<file path="src/rtl/aes_round_key_sequencer_if.sv">
// Round-key handshake bundle between the sequencer and the
// AES round datapath (valid/ready with 128-bit key payload).
interface aes_round_key_sequencer_if #(
  parameter int RN_W = 4
);
  logic            rk_valid;
  logic            rk_ready;
  logic [127:0]    rk_data;
  logic [RN_W-1:0] rk_round;
  logic            rk_last;

  modport master (
    output rk_valid,
    output rk_data,
    output rk_round,
    output rk_last,
    input  rk_ready
  );

  modport slave (
    input  rk_valid,
    input  rk_data,
    input  rk_round,
    input  rk_last,
    output rk_ready
  );
endinterface

</file>
<file path="src/rtl/aes_round_key_sequencer.sv">
// Walks key_expand's word port, 4 words per round, and streams
// 128-bit round keys in encrypt (0..NR) or decrypt (NR..0) order.
module aes_round_key_sequencer #(
  parameter int NR   = 10,
  parameter int RN_W = 4
) (
  input  logic            clk,
  input  logic            reset,
  input  logic            key_start,
  input  logic            key_done,
  output logic [RN_W-1:0] ke_round_key_num,
  output logic [1:0]      ke_r_index,
  input  logic [31:0]     ke_round_key,
  input  logic            start,
  input  logic            decrypt,
  aes_round_key_sequencer_if.master rk,
  output logic            busy,
  output logic            err
);

  localparam logic [1:0] IDLE    = 2'd0;
  localparam logic [1:0] FETCH   = 2'd1;
  localparam logic [1:0] PRESENT = 2'd2;

  localparam logic [RN_W-1:0] LAST = RN_W'(NR);
  localparam logic [RN_W-1:0] ONE  = RN_W'(1);
  localparam logic [RN_W-1:0] ZERO = '0;

  logic [1:0]      state;
  logic [1:0]      widx;
  logic            dec;
  logic            lead;
  logic            key_ok;
  logic [RN_W-1:0] nxt;

  assign busy = (state != IDLE);
  assign nxt  = dec ? (rk.rk_round - ONE)
                    : (rk.rk_round + ONE);

  always_ff @(posedge clk or negedge reset) begin
    if (!reset) begin
      state            <= IDLE;
      widx             <= 2'd0;
      dec              <= 1'b0;
      lead             <= 1'b0;
      key_ok           <= 1'b0;
      err              <= 1'b0;
      ke_round_key_num <= '0;
      ke_r_index       <= 2'd0;
      rk.rk_valid      <= 1'b0;
      rk.rk_data       <= '0;
      rk.rk_round      <= '0;
      rk.rk_last       <= 1'b0;
    end else begin
      err <= 1'b0;
      if (key_start)
        key_ok <= 1'b0;
      else if (key_done)
        key_ok <= 1'b1;

      if (key_start) begin
        state            <= IDLE;
        widx             <= 2'd0;
        lead             <= 1'b0;
        ke_round_key_num <= '0;
        ke_r_index       <= 2'd0;
        rk.rk_valid      <= 1'b0;
        rk.rk_last       <= 1'b0;
      end else begin
        case (state)
          IDLE: begin
            ke_round_key_num <= '0;
            ke_r_index       <= 2'd0;
            if (start && key_ok) begin
              dec              <= decrypt;
              rk.rk_round      <= decrypt ? LAST : ZERO;
              ke_round_key_num <= decrypt ? LAST : ZERO;
              widx             <= 2'd0;
              lead             <= 1'b1;
              state            <= FETCH;
            end else if (start) begin
              err <= 1'b1;
            end
          end
          FETCH: begin
            // First cycle only settles the registered word select
            if (lead) begin
              lead <= 1'b0;
            end else begin
              unique case (widx)
                2'd0: rk.rk_data[127:96] <= ke_round_key;
                2'd1: rk.rk_data[95:64]  <= ke_round_key;
                2'd2: rk.rk_data[63:32]  <= ke_round_key;
                2'd3: rk.rk_data[31:0]   <= ke_round_key;
              endcase
              if (widx == 2'd3) begin
                state       <= PRESENT;
                rk.rk_valid <= 1'b1;
                rk.rk_last  <= dec ? (rk.rk_round == ZERO)
                                   : (rk.rk_round == LAST);
              end else begin
                widx       <= widx + 2'd1;
                ke_r_index <= widx + 2'd1;
              end
            end
          end
          PRESENT: begin
            if (rk.rk_ready) begin
              rk.rk_valid <= 1'b0;
              rk.rk_last  <= 1'b0;
              if (rk.rk_last) begin
                state            <= IDLE;
                ke_round_key_num <= '0;
                ke_r_index       <= 2'd0;
              end else begin
                rk.rk_round      <= nxt;
                ke_round_key_num <= nxt;
                ke_r_index       <= 2'd0;
                widx             <= 2'd0;
                lead             <= 1'b1;
                state            <= FETCH;
              end
            end
          end
          default: state <= IDLE;
        endcase
      end
    end
  end

endmodule

</file>
<file path="src/flat_wrapper.sv">
// flat-port wrapper written by rule: the top's interface ports become plain ports
module aes_round_key_sequencer_flat 
#(
  parameter int NR   = 10,
  parameter int RN_W = 4
)
  (clk, reset, key_start, key_done, ke_round_key_num, ke_r_index, ke_round_key, start, decrypt, busy, err, rk_rk_valid, rk_rk_data, rk_rk_round, rk_rk_last, rk_rk_ready);
  aes_round_key_sequencer_if #(.RN_W(RN_W)) rk_i ();
  input  logic clk;
  input  logic reset;
  input  logic key_start;
  input  logic key_done;
  output logic [RN_W-1:0] ke_round_key_num;
  output logic [1:0] ke_r_index;
  input  logic [31:0] ke_round_key;
  input  logic start;
  input  logic decrypt;
  output logic busy;
  output logic err;
  output wire logic [$bits(rk_i.rk_valid)-1:0] rk_rk_valid;
  output wire logic [$bits(rk_i.rk_data)-1:0] rk_rk_data;
  output wire logic [$bits(rk_i.rk_round)-1:0] rk_rk_round;
  output wire logic [$bits(rk_i.rk_last)-1:0] rk_rk_last;
  input wire logic [$bits(rk_i.rk_ready)-1:0] rk_rk_ready;
  assign rk_rk_valid = rk_i.rk_valid;
  assign rk_rk_data = rk_i.rk_data;
  assign rk_rk_round = rk_i.rk_round;
  assign rk_rk_last = rk_i.rk_last;
  assign rk_i.rk_ready = rk_rk_ready;
  aes_round_key_sequencer #(.NR(NR), .RN_W(RN_W)) u_core (.clk(clk), .reset(reset), .key_start(key_start), .key_done(key_done), .ke_round_key_num(ke_round_key_num), .ke_r_index(ke_r_index), .ke_round_key(ke_round_key), .start(start), .decrypt(decrypt), .rk(rk_i), .busy(busy), .err(err));
endmodule
</file>
<file path="config.mk">
export PLATFORM = asap7
export DESIGN_NAME = aes_round_key_sequencer_flat
export DESIGN_NICKNAME = d
export VERILOG_FILES = /design/src/rtl/aes_round_key_sequencer_if.sv /design/src/rtl/aes_round_key_sequencer.sv /design/src/flat_wrapper.sv
export SDC_FILE = /design/constraint.sdc
export NUM_CORES = 1
export LEC_CHECK = 0
export ABC_AREA = 1
export BUFFER_PORTS_ARGS = -buffer_cell BUFx4_ASAP7_75t_R
export CAP_MARGIN = 40
export CORE_MARGIN = 1
export CORE_UTILIZATION = 40
export CORNER = TC
export CTS_BUF_LIST = BUFx8_ASAP7_75t_R
export DETAILED_ROUTE_END_ITERATION = 8
export GPL_TIMING_DRIVEN = 0
export PLACE_DENSITY = 0.65
export SLEW_MARGIN = 40
export SYNTH_ARGS = -nofsm -noshare
export SYNTH_HDL_FRONTEND = slang
export SYNTH_SLANG_ARGS = --single-unit
</file>
<file path="constraint.sdc">
# times in ps, capacitances in fF
create_clock -name clk -period 340 [get_ports clk]
set_input_delay 0 -clock clk [delete_from_list [all_inputs] [get_ports clk]]
set_output_delay 0 -clock clk [all_outputs]
set_load 0.5 [all_outputs]
</file>
==> flow_summary_export.csv, run 1 <==
group,metric,value,unit
clocking,holdBufCountCts,44,
pwr,seq_power_share,36.7,%
clocking,cts-root-buf,"BUFx8",
pwr,pwr-share-clk,19.1,%
route,drtIter0Drc,138,
setup_path,cp-start-kind,"flop",
layout,drive_gt1_share,35.1,%
die,die_w,18.0,um
sta,min_period_over_period,89.8,%
grt,grt_overflow_total,0,
sta,fin_crit,305,ps
setup_path,arrival,352,ps
route,drc,0,
grt,grt_pass1_wl,3.56,mm
layout,diodes,0,
route,drt_wl_total,2.31,mm
route,final_antenna_net_count,0,
setup_path,crit_path_top_delay_cell,"DFFASRHQNx1",
route,num_vias,7309,
pwr,pwr-share-comb,44.1,%
sta,maxSlewHeadroom,60.4,%
grt,grt_usage,8.71,%
setup_path,cpPeakStageDelay,88,ps
logic_synthesis,async_reset_ff_share,100,%
logic_synthesis,ys_seq_area_share,54.6,%
die,num_rows,59,
clocking,clkLatencyLatePin,65,ps
logic_synthesis,synth_cell_type_count,29,
place,io_buffers,179,
grt,grt_max_degree,66,
sta,fmax,3270,MHz
logic_synthesis,synth_cells,720,
clocking,cts_setup_buffers,0,
pwr,p_per_area,16100,nW/um^2
logic_synthesis,yosysTopAreaCell,"DFFASRHQNx1",
setup_path,crit_path_end_kind,"flop",
logic_synthesis,postSynthAreaPerCell,0.143,sq um
layout,nets,1155,
sta,rsz0062_at_grt,"no",
clocking,ctsResizeCount,0,
place,dp_hpwl,1.67,mm
route,vias_per_cell,5.87,
route,wire_per_inst,1.86,um
logic_synthesis,synth_top_area_share,54.6,%
clocking,cts.htree.levels,4,
die,io_pins,181,
setup_path,critPathTopFamily,"simple AND/OR/NAND/NOR gates",
pwr,leakagePower,113,nW
clocking,cts_tree,"done",
clocking,clk_pin_slew,19,ps
sta,setup_tns,0,ps
logic_synthesis,synth_top_cells_by_area,"DFFASRHQNx1 55%, NOR2x1 12%, AO21x2 8.6%, INVx1 8.0%, AO21x1 4.9%",
worst_hold_path,hp-class,"in -> reg",
setup_path,path_max_fanout,10,
die,core-area,255,sq um
die,die-area,325,sq um
logic_synthesis,synth-seq-cells,148,
place,dp.cells,1166,
pwr,p_int,0.00156,W
layout,syn_to_final_growth,36.6,%
setup_path,critical_path_buf_inv_count,3,
route,wl_m4,215,um
status,outcome,"finished clean",
route,drt_pass1_iterations,3,
place,routabilityCongestion,0.542,
sta,hold_viol_final,0,
clocking,cts_buffers,17,
die,start_util,40.3,%
pwr,ir_worst_vdd,0.00577,V
sta,worstMarginPinSlew,127,ps
logic_synthesis,syn_area,103,sq um
place,pre_cts_slack,45.8,ps
layout,finalNonFillerCells,1246,
clocking,cts_max_path_buffers,2,
clocking,cts_sinks,148,
sta,setup_viol,0,
route,drt-m2-wl,915,um
sta,hold_slack,1.44,ps
setup_path,required,387,ps
setup_path,crit_chain,"INVx3, OR3x2, OR3x1, BUFx6f, BUFx12f, NOR2x1, AO21x2",
logic_synthesis,ys.flop_type,"DFFASRHQNx1",
setup_path,path_class,"reg -> reg",
die,dieHeight,18.0,um
sta,fin_ws,34.6,ps
pwr,netSwitchingFraction,30.7,%
job,cap_violations,0,
logic_synthesis,ys.warnings.count,1,
route,wl_m3,1.09,mm
sta,slew_viol_final,0,
sta,clock_skew,5.18,ps
pwr,switching_power,0.000691,W
grt,grt_pass1_vias,6805,
## sequential cells by signal, indices dropped and copies added (netlist names)
name / cells
u_core.dec: 1
u_core.ke_r_index: 2
u_core.rk.rk_last: 1
u_core.widx: 2
u_core.rk.rk_data: 128
u_core.rk.rk_round: 4
u_core.state: 2
u_core.rk.rk_valid: 1
u_core.err: 1
u_core.lead: 1
u_core.ke_round_key_num: 4
u_core.key_ok: 1
## final cells by class
cell class                 instances  area, sq um
buffer                            30         4.97
clock buffer                      18         3.15
clock inverter                    14         1.49
fill                            1426          114
inverter                         191         8.41
multi-input combinational        350         33.2
sequential                       148         56.1
tap                              118         3.44
tie                              148         6.47
timing repair buffer             229         23.0
## cells in the final DEF, fill, tap and decap left out, types with 3 or more instances in the layout
cell type,instances
INVx4,5
AOI21x1,3
INVx6,5
OR3x1,9
BUFx8,19
BUFx6f,14
INVx1,188
OAI21x1,7
TIEHIx1,148
NAND3x1,4
BUFx2,49
AND3x1,3
DFFASRHQNx1,148
BUFx3,4
AND2x2,4
AO21x2,87
NOR2x1,138
NAND2x1,21
AO21x1,58
OA21x2,5
BUFx4,178
BUFx12f,9
## stage by stage
stage | instance area, sq um | util [%] | power (W)
after floorplan | 109 | - | 0.00137
after global placement | 131 | 51.4 | 0.00182
after detailed placement | 132 | 51.8 | 0.00183
after CTS | 140 | 54.8 | 0.00227
after global routing | 140 | 55.1 | 0.00233
final | 140 | 55.1 | 0.00225
## Yosys cell counts, drive strengths merged (3+ instances only)
cell / instances
INV: 191
DFFASRHQN: 148
AO21: 145
NOR2: 139
BUF: 30
NAND2: 21
OR3: 10
OAI21: 7
OA21: 5
AND2: 4
AND3: 4
NAND3: 4
AOI21: 3
## cells by family (layout without fill, tap and decap cells)
kind of cell | count (synthesis) | after routing | synth area share, %
other cells | 1 | 148 | 0.0426
flops | 148 | 148 | 54.6
compound gates | 163 | 163 | 15.6
simple gates | 183 | 183 | 16.0
buf+inv | 221 | 482 | 13.0
xor+xnor | 3 | 3 | 0.468
fa+ha+maj | 1 | 1 | 0.199
## worst reg2reg max path, delay by kind of cell (launching register included)
kind            cells  stage delay, ps
simple gates        3              97
flops               1              88
buf+inv             3              86
compound gates      1              17
## layer usage
| layer | GRT usage [%] | vias up | share of wire, % |
|---|---|---|---|
| M7 | 0 | - | 0 |
| M6 | 0 | 0 | 0 |
| M5 | 2.58 | 0 | 3.8 |
| M4 | 2.96 | 108 | 9.3 |
| M3 | 16.9 | 439 | 47 |
| M2 | 20.5 | 3987 | 40 |
| M1 | - | 2775 | - |
## power by group through the flow
stage               combinational (W)  sequential (W)  clock (W)
finish                       0.000994        0.000827   0.000430
global route                  0.00105        0.000837   0.000451
CTS                           0.00100        0.000829   0.000436
detailed placement           0.000988        0.000841          0
global placement             0.000982        0.000840          0
floorplan                    0.000538        0.000834          0
## path summary, 6_finish.rpt
| kind | depth (start not counted) | startpoint | to | slack, ps |
|---|---|---|---|---|
| worst min register to register | 1 | u_core.ke_round_key_num[1]$_DFFE_PN0P_ | u_core.ke_round_key_num[1]$_DFFE_PN0P_ | 58 |
| worst max register to register | 7 | u_core.state[1]$_DFFE_PN0P_ | u_core.rk.rk_data[48]$_DFFE_PN0P_ | 35 |
| worst min-delay path | 4 | ke_round_key[31] | u_core.rk.rk_data[63]$_DFFE_PN0P_ | 1 |
| max in group asynchronous | 8 | reset | u_core.rk.rk_data[53]$_DFFE_PN0P_ | 227 |
| worst max-delay path | 7 | u_core.state[1]$_DFFE_PN0P_ | u_core.rk.rk_data[48]$_DFFE_PN0P_ | 35 |
| min in group asynchronous | 6 | reset | u_core.err$_DFF_PN0_ | 12 |
(Power assumes the default switching activity.)
==> inputs of run 2 (changes only) <==
--- a/config.mk
+++ b/config.mk
@@ -7,15 +7,15 @@
 export LEC_CHECK = 0
 export ABC_AREA = 1
 export BUFFER_PORTS_ARGS = -buffer_cell BUFx4_ASAP7_75t_R
-export CAP_MARGIN = 40
+export CAP_MARGIN = 20
 export CORE_MARGIN = 1
 export CORE_UTILIZATION = 40
 export CORNER = TC
 export CTS_BUF_LIST = BUFx8_ASAP7_75t_R
 export DETAILED_ROUTE_END_ITERATION = 8
 export GPL_TIMING_DRIVEN = 0
+export MAX_ROUTING_LAYER = M5
 export PLACE_DENSITY = 0.65
-export SLEW_MARGIN = 40
 export SYNTH_ARGS = -nofsm -noshare
 export SYNTH_HDL_FRONTEND = slang
 export SYNTH_SLANG_ARGS = --single-unit
==> run 2 against run 1 <==
Worst hold slack better by 0.29 ps. Core utilization is 0.097 points lower. Sequential power hardly changed. Power is 0.47% lower. Design area is 0.18% lower. Global-route usage is 2.6 points higher. Clock skew is 1.7 ps higher. Non-clock buffer count is 2 lower. Flip-flop and latch count stayed put. Worst setup slack worse by 1.9 ps. Critical endpoint unchanged. Highest routed layer unchanged.
==> flow_summary_export.csv, run 2 (synthesis results as in run 1) <==
group,metric,value,unit
setup_path,r2r_setup_slack,33,ps
sta,setup_viol,0,
grt,grt_usage,11.3,%
sta,setup_tns,0,ps
sta,clock_skew,6.92,ps
sta,fmax,3250,MHz
grt,grt_overflow_total,0,
setup_path,path_class,"reg -> reg",
route,vias_per_cell,5.90,
route,drc,0,
layout,reg_top3,"u_core.rk.rk_data: 128 flops, u_core.ke_round_key_num: 4 flops, u_core.rk.rk_round: 4 flops",
job,cap_violations,0,
route,drtIter0Drc,166,
clocking,cts-root-buf,"BUFx8",
layout,diodes,0,
layout,drive_gt1_share,34.9,%
setup_path,path_max_fanout,10,
clocking,cts_sinks,148,
place,routabilityCongestion,0.594,
sta,rsz0062_at_grt,"no",
route,drt_pass1_iterations,3,
clocking,cts_buffers,17,
pwr,ir_worst_vdd,0.00625,V
clocking,clk_pin_slew,19,ps
die,num_rows,59,
grt,grt_pass1_wl,3.53,mm
clocking,clkLatencyLatePin,67,ps
place,dp_hpwl,1.67,mm
sta,fin_crit,307,ps
setup_path,cp-start-kind,"flop",
layout,largest_register_ffs,128,
setup_path,required,387,ps
clocking,cts_max_path_buffers,2,
layout,syn_to_final_growth,36.3,%
pwr,leakagePower,112,nW
worst_hold_path,hp-class,"in -> async",
sta,slew_viol_final,0,
die,die-area,325,sq um
place,io_buffers,179,
grt,grt_pass1_vias,6842,
layout,nets,1153,
clocking,cts.htree.levels,4,
route,num_vias,7334,
setup_path,crit_path_end_kind,"flop",
route,drt_wl_total,2.30,mm
sta,maxSlewHeadroom,28.4,%
die,die_w,18.0,um
sta,hold_viol_final,0,
setup_path,rr_startpoint,"u_core.state[1]$_DFFE_PN0P_",
status,outcome,"finished clean",
setup_path,arrival,354,ps
sta,worstMarginPinSlew,229,ps
grt,grt_max_degree,58,
clocking,cts_tree,"done",
layout,final_common_cell,"INVx1",
setup_path,crit_path_start,"u_core.state[1]$_DFFE_PN0P_",
layout,mostFrequentLayoutCells,"189 x INVx1, 179 x BUFx4, 148 x DFFASRHQNx1, 148 x TIEHIx1, 138 x NOR2x1",
die,core-area,255,sq um
die,io_pins,181,
layout,fin_util,55.0,%
die,dieHeight,18.0,um
sta,hold_slack,1.72,ps
route,wire_per_inst,1.85,um
die,start_util,40.3,%
layout,regMostFlops,"u_core.rk.rk_data",
route,final_antenna_net_count,0,
sta,min_period_over_period,90.4,%
pwr,p_per_area,16000,nW/um^2
run 2: cell type report:
class | count | area (sq um)
Fill cell | 1418 | 115
Sequential cell | 148 | 56.1
Multi-Input combinational cell | 350 | 33.2
Clock buffer | 17 | 2.97
Inverter | 191 | 8.41
Tap cell | 118 | 3.44
Buffer | 30 | 4.97
Tie cell | 148 | 6.47
Clock inverter | 15 | 1.95
Timing Repair Buffer | 227 | 22.5
run 2: worst paths after layout:
kind	cells after the start	to
max	7	u_core.rk.rk_data[48]$_DFFE_PN0P_
min	5	u_core.key_ok$_DFFE_PN0P_
max reg2reg	7	u_core.rk.rk_data[48]$_DFFE_PN0P_
min reg2reg	1	u_core.ke_round_key_num[1]$_DFFE_PN0P_
max in group asynchronous	5	u_core.rk.rk_data[15]$_DFFE_PN0P_
min in group clk	4	u_core.dec$_DFFE_PN0P_
run 2: layer usage:
layer  track usage (%)  up-vias  routed length (um)
M5                2.62        0                  85
M7                   -        -                   0
M3                16.8      428                1080
M2                20.5     4028                 925
M1                   -     2771                   -
M6                   -        0                   0
M4                2.70      107                 214
run 2: critical path, stage by stage, from the launching register on:
cell and delay (ps):
DFFASRHQNx1 88, INVx3 24, OR3x2 47, OR3x1 36, BUFx6f 27, BUFx12f 26, NOR2x1 11, AO21x2 17
run 2: where the power goes:
part | leakage (nW) | internal, W | switching [W] | total, W
combinational | 82.8 | 0.000600 | 0.000390 | 0.000990
clock | 5.96 | 0.000196 | 0.000227 | 0.000423
sequential | 23.6 | 0.000755 | 0.0000736 | 0.000828
total | 112 | 0.00155 | 0.000691 | 0.00224
run 2: per-stage QoR:
stage               instances  instance area (sq um)  worst slack (ps)  power, W
floorplan                 867                    109              69.7   0.00137
global placement         1164                    131              45.2   0.00182
detailed placement       1166                    132              45.3   0.00183
CTS                      1244                    140              38.7   0.00226
global route             1244                    140              24.7   0.00233
finish                   1244                    140              32.6   0.00224
run 2: what timing repair did:
action,in CTS,in global routing
gates resized for setup,0,0
hold buffers,46,0
setup buffers,0,0
hold endpoints to repair,183,0
==> inputs of run 3 (changes only) <==
--- a/config.mk
+++ b/config.mk
@@ -8,14 +8,15 @@
 export ABC_AREA = 1
 export BUFFER_PORTS_ARGS = -buffer_cell BUFx4_ASAP7_75t_R
 export CAP_MARGIN = 20
+export CORE_ASPECT_RATIO = 0.9
 export CORE_MARGIN = 1
-export CORE_UTILIZATION = 40
+export CORE_UTILIZATION = 50
 export CORNER = TC
 export CTS_BUF_LIST = BUFx8_ASAP7_75t_R
 export DETAILED_ROUTE_END_ITERATION = 8
 export GPL_TIMING_DRIVEN = 0
 export MAX_ROUTING_LAYER = M5
-export PLACE_DENSITY = 0.65
+export PLACE_DENSITY = 0.78
 export SYNTH_ARGS = -nofsm -noshare
 export SYNTH_HDL_FRONTEND = slang
 export SYNTH_SLANG_ARGS = --single-unit
==> run 3 against run 2 <==
Core utilization rose by 13 points. Flip-flop and latch count unchanged. Clock power fell by 8.3%. Sequential power about the same. Sequential share of layout area increased by 0.48 points. Fmax up 1.8%.
==> flow_summary_export.csv, run 3 (synthesis results as in run 1) <==
group,metric,value,unit
status,outcome,"finished clean",
place,io_buffers,179,
setup_path,critPathTopFamily,"simple AND/OR/NAND/NOR gates",
setup_path,cp.depth,7,
layout,diodes,0,
die,num_rows,50,
pwr,ir_worst_vdd,0.00537,V
clocking,cts_buffers,17,
pwr,p_per_area,16000,nW/um^2
place,dp_hpwl,1.64,mm
setup_path,critical_path_buf_inv_count,3,
place,routabilityCongestion,0.574,
setup_path,path_class,"reg -> reg",
grt,grt_usage,13.6,%
route,final_antenna_net_count,0,
sta,worstMarginPinSlew,225,ps
layout,multiInputGateArea,33.2,sq um
sta,min_period_over_period,88.8,%
setup_path,crit_path_top_delay_cell,"DFFASRHQNx1",
clocking,cts.htree.levels,4,
route,drtIter0Drc,141,
sta,rsz0062_at_grt,"no",
grt,grt_pass1_vias,6847,
setup_path,path_max_fanout,10,
route,drt_pass1_iterations,3,
die,die-area,267,sq um
setup_path,rr_worst_depth,7,
layout,seq_area,56.1,sq um
clocking,cts-root-buf,"BUFx8",
clocking,cts_sinks,148,
setup_path,required,384,ps
worst_hold_path,holdPathStages,4,
layout,drive_gt1_share,34.6,%
pwr,leakagePower,111,nW
worst_hold_path,hp-class,"in -> reg",
layout,final_common_cell,"INVx1",
layout,fin_area,138,sq um
sta,clock_skew,4.67,ps
grt,grt_pass1_wl,3.54,mm
clocking,cts_max_path_buffers,2,
layout,reg_top3,"u_core.rk.rk_data: 128 flops, u_core.ke_round_key_num: 4 flops, u_core.rk.rk_round: 4 flops",
setup_path,cp-start-kind,"flop",
clocking,clk_pin_slew,17,ps
die,io_pins,181,
setup_path,crit_path_end_kind,"flop",
grt,grt_max_degree,57,
route,drt_wl_total,2.26,mm
die,core-area,203,sq um
sta,fmax,3310,MHz
setup_path,crit_chain,"INVx3, OR3x2, OR3x1, BUFx6f, BUFx12f, NOR2x1, AO21x2",
die,die_w,17.1,um
route,num_vias,7423,
grt,grt_overflow_total,0,
route,vias_per_cell,6.07,
layout,mostFrequentLayoutCells,"190 x INVx1, 179 x BUFx4, 148 x DFFASRHQNx1, 148 x TIEHIx1, 138 x NOR2x1",
layout,regMostFlops,"u_core.rk.rk_data",
die,dieHeight,15.6,um
layout,fillers,1056,
job,cap_violations,0,
route,drc,0,
place,dpl_cell_area,131,sq um
sta,maxSlewHeadroom,29.6,%
sta,slew_viol_final,0,
clocking,clkLatencyLatePin,63,ps
layout,largest_register_ffs,128,
sta,hold_viol_final,0,
layout,nets,1149,
die,start_util,50.5,%
layout,syn_to_final_growth,34.7,%
setup_path,arrival,346,ps
sta,hold_slack,2.50,ps
sta,setup_tns,0,ps
clocking,cts_tree,"done",
layout,fin_util,68.0,%
sta,setup_viol,0,
clocking,ctsResizeCount,0,
sta,fin_crit,302,ps
route,wire_per_inst,1.85,um
setup_path,cpPeakStageDelay,87,ps
## run 3: metal layers
layer / vias to the layer above / wire (um) / track usage, %
M6: 0 / 0 / -
M2: 4029 / 871 / 24.6
M3: 522 / 1060 / 20.1
M4: 109 / 246 / 3.67
M5: 0 / 87 / 3.18
M7: - / 0 / -
M1: 2763 / - / -
## run 3: area by class of cell
type / count / share of cell area [%]
sequential: 148 / 40.5
tie: 148 / 4.68
multi-input combinational: 350 / 24.0
clock inverter: 15 / 0.811
clock buffer: 17 / 2.15
tap: 100 / 2.11
buffer: 30 / 3.59
timing repair buffer: 223 / 16.0
inverter: 191 / 6.08
## run 3: where the power goes
group | total (W) | switching (W) | internal [W]
logic | 0.000992 | 0.000392 | 0.000599
clock network | 0.000388 | 0.000201 | 0.000186
registers | 0.000831 | 0.0000754 | 0.000756
total | 0.00221 | 0.000669 | 0.00154
## run 3: through the flow
stage | cells | setup slack, ps | total power [W]
final | 1222 | 38.1 | 0.00221
after detailed placement | 1148 | 48.8 | 0.00183
after global placement | 1146 | 46.7 | 0.00181
after global routing | 1222 | 31.5 | 0.00229
after floorplan | 867 | 69.7 | 0.00137
after CTS | 1222 | 41.5 | 0.00222
## run 3: final timing paths
kind                                                               end  slack (ps)                              startpoint
min in group asynchronous            u_core.rk.rk_data[83]$_DFFE_PN0P_           6                                   reset
max in group asynchronous       u_core.ke_round_key_num[1]$_DFFE_PN0P_         236                                   reset
worst max register to register       u_core.rk.rk_data[62]$_DFFE_PN0P_          38             u_core.state[1]$_DFFE_PN0P_
worst min-delay path                 u_core.rk.rk_data[56]$_DFFE_PN0P_           3                        ke_round_key[24]
worst max-delay path                 u_core.rk.rk_data[62]$_DFFE_PN0P_          38             u_core.state[1]$_DFFE_PN0P_
worst min register to register  u_core.ke_round_key_num[1]$_DFFE_PN0P_          59  u_core.ke_round_key_num[1]$_DFFE_PN0P_
## run 3: worst min-delay path: stages
cell    delay [ps]
BUFx4           22
INVx1           21
NOR2x1          16
AO21x1          19
## run 3: repair_timing
action / in CTS / in global routing
hold endpoints to repair: 160 / 0
setup buffers: 0 / 0
hold buffers: 42 / 0
setup endpoints to repair: 0 / 0
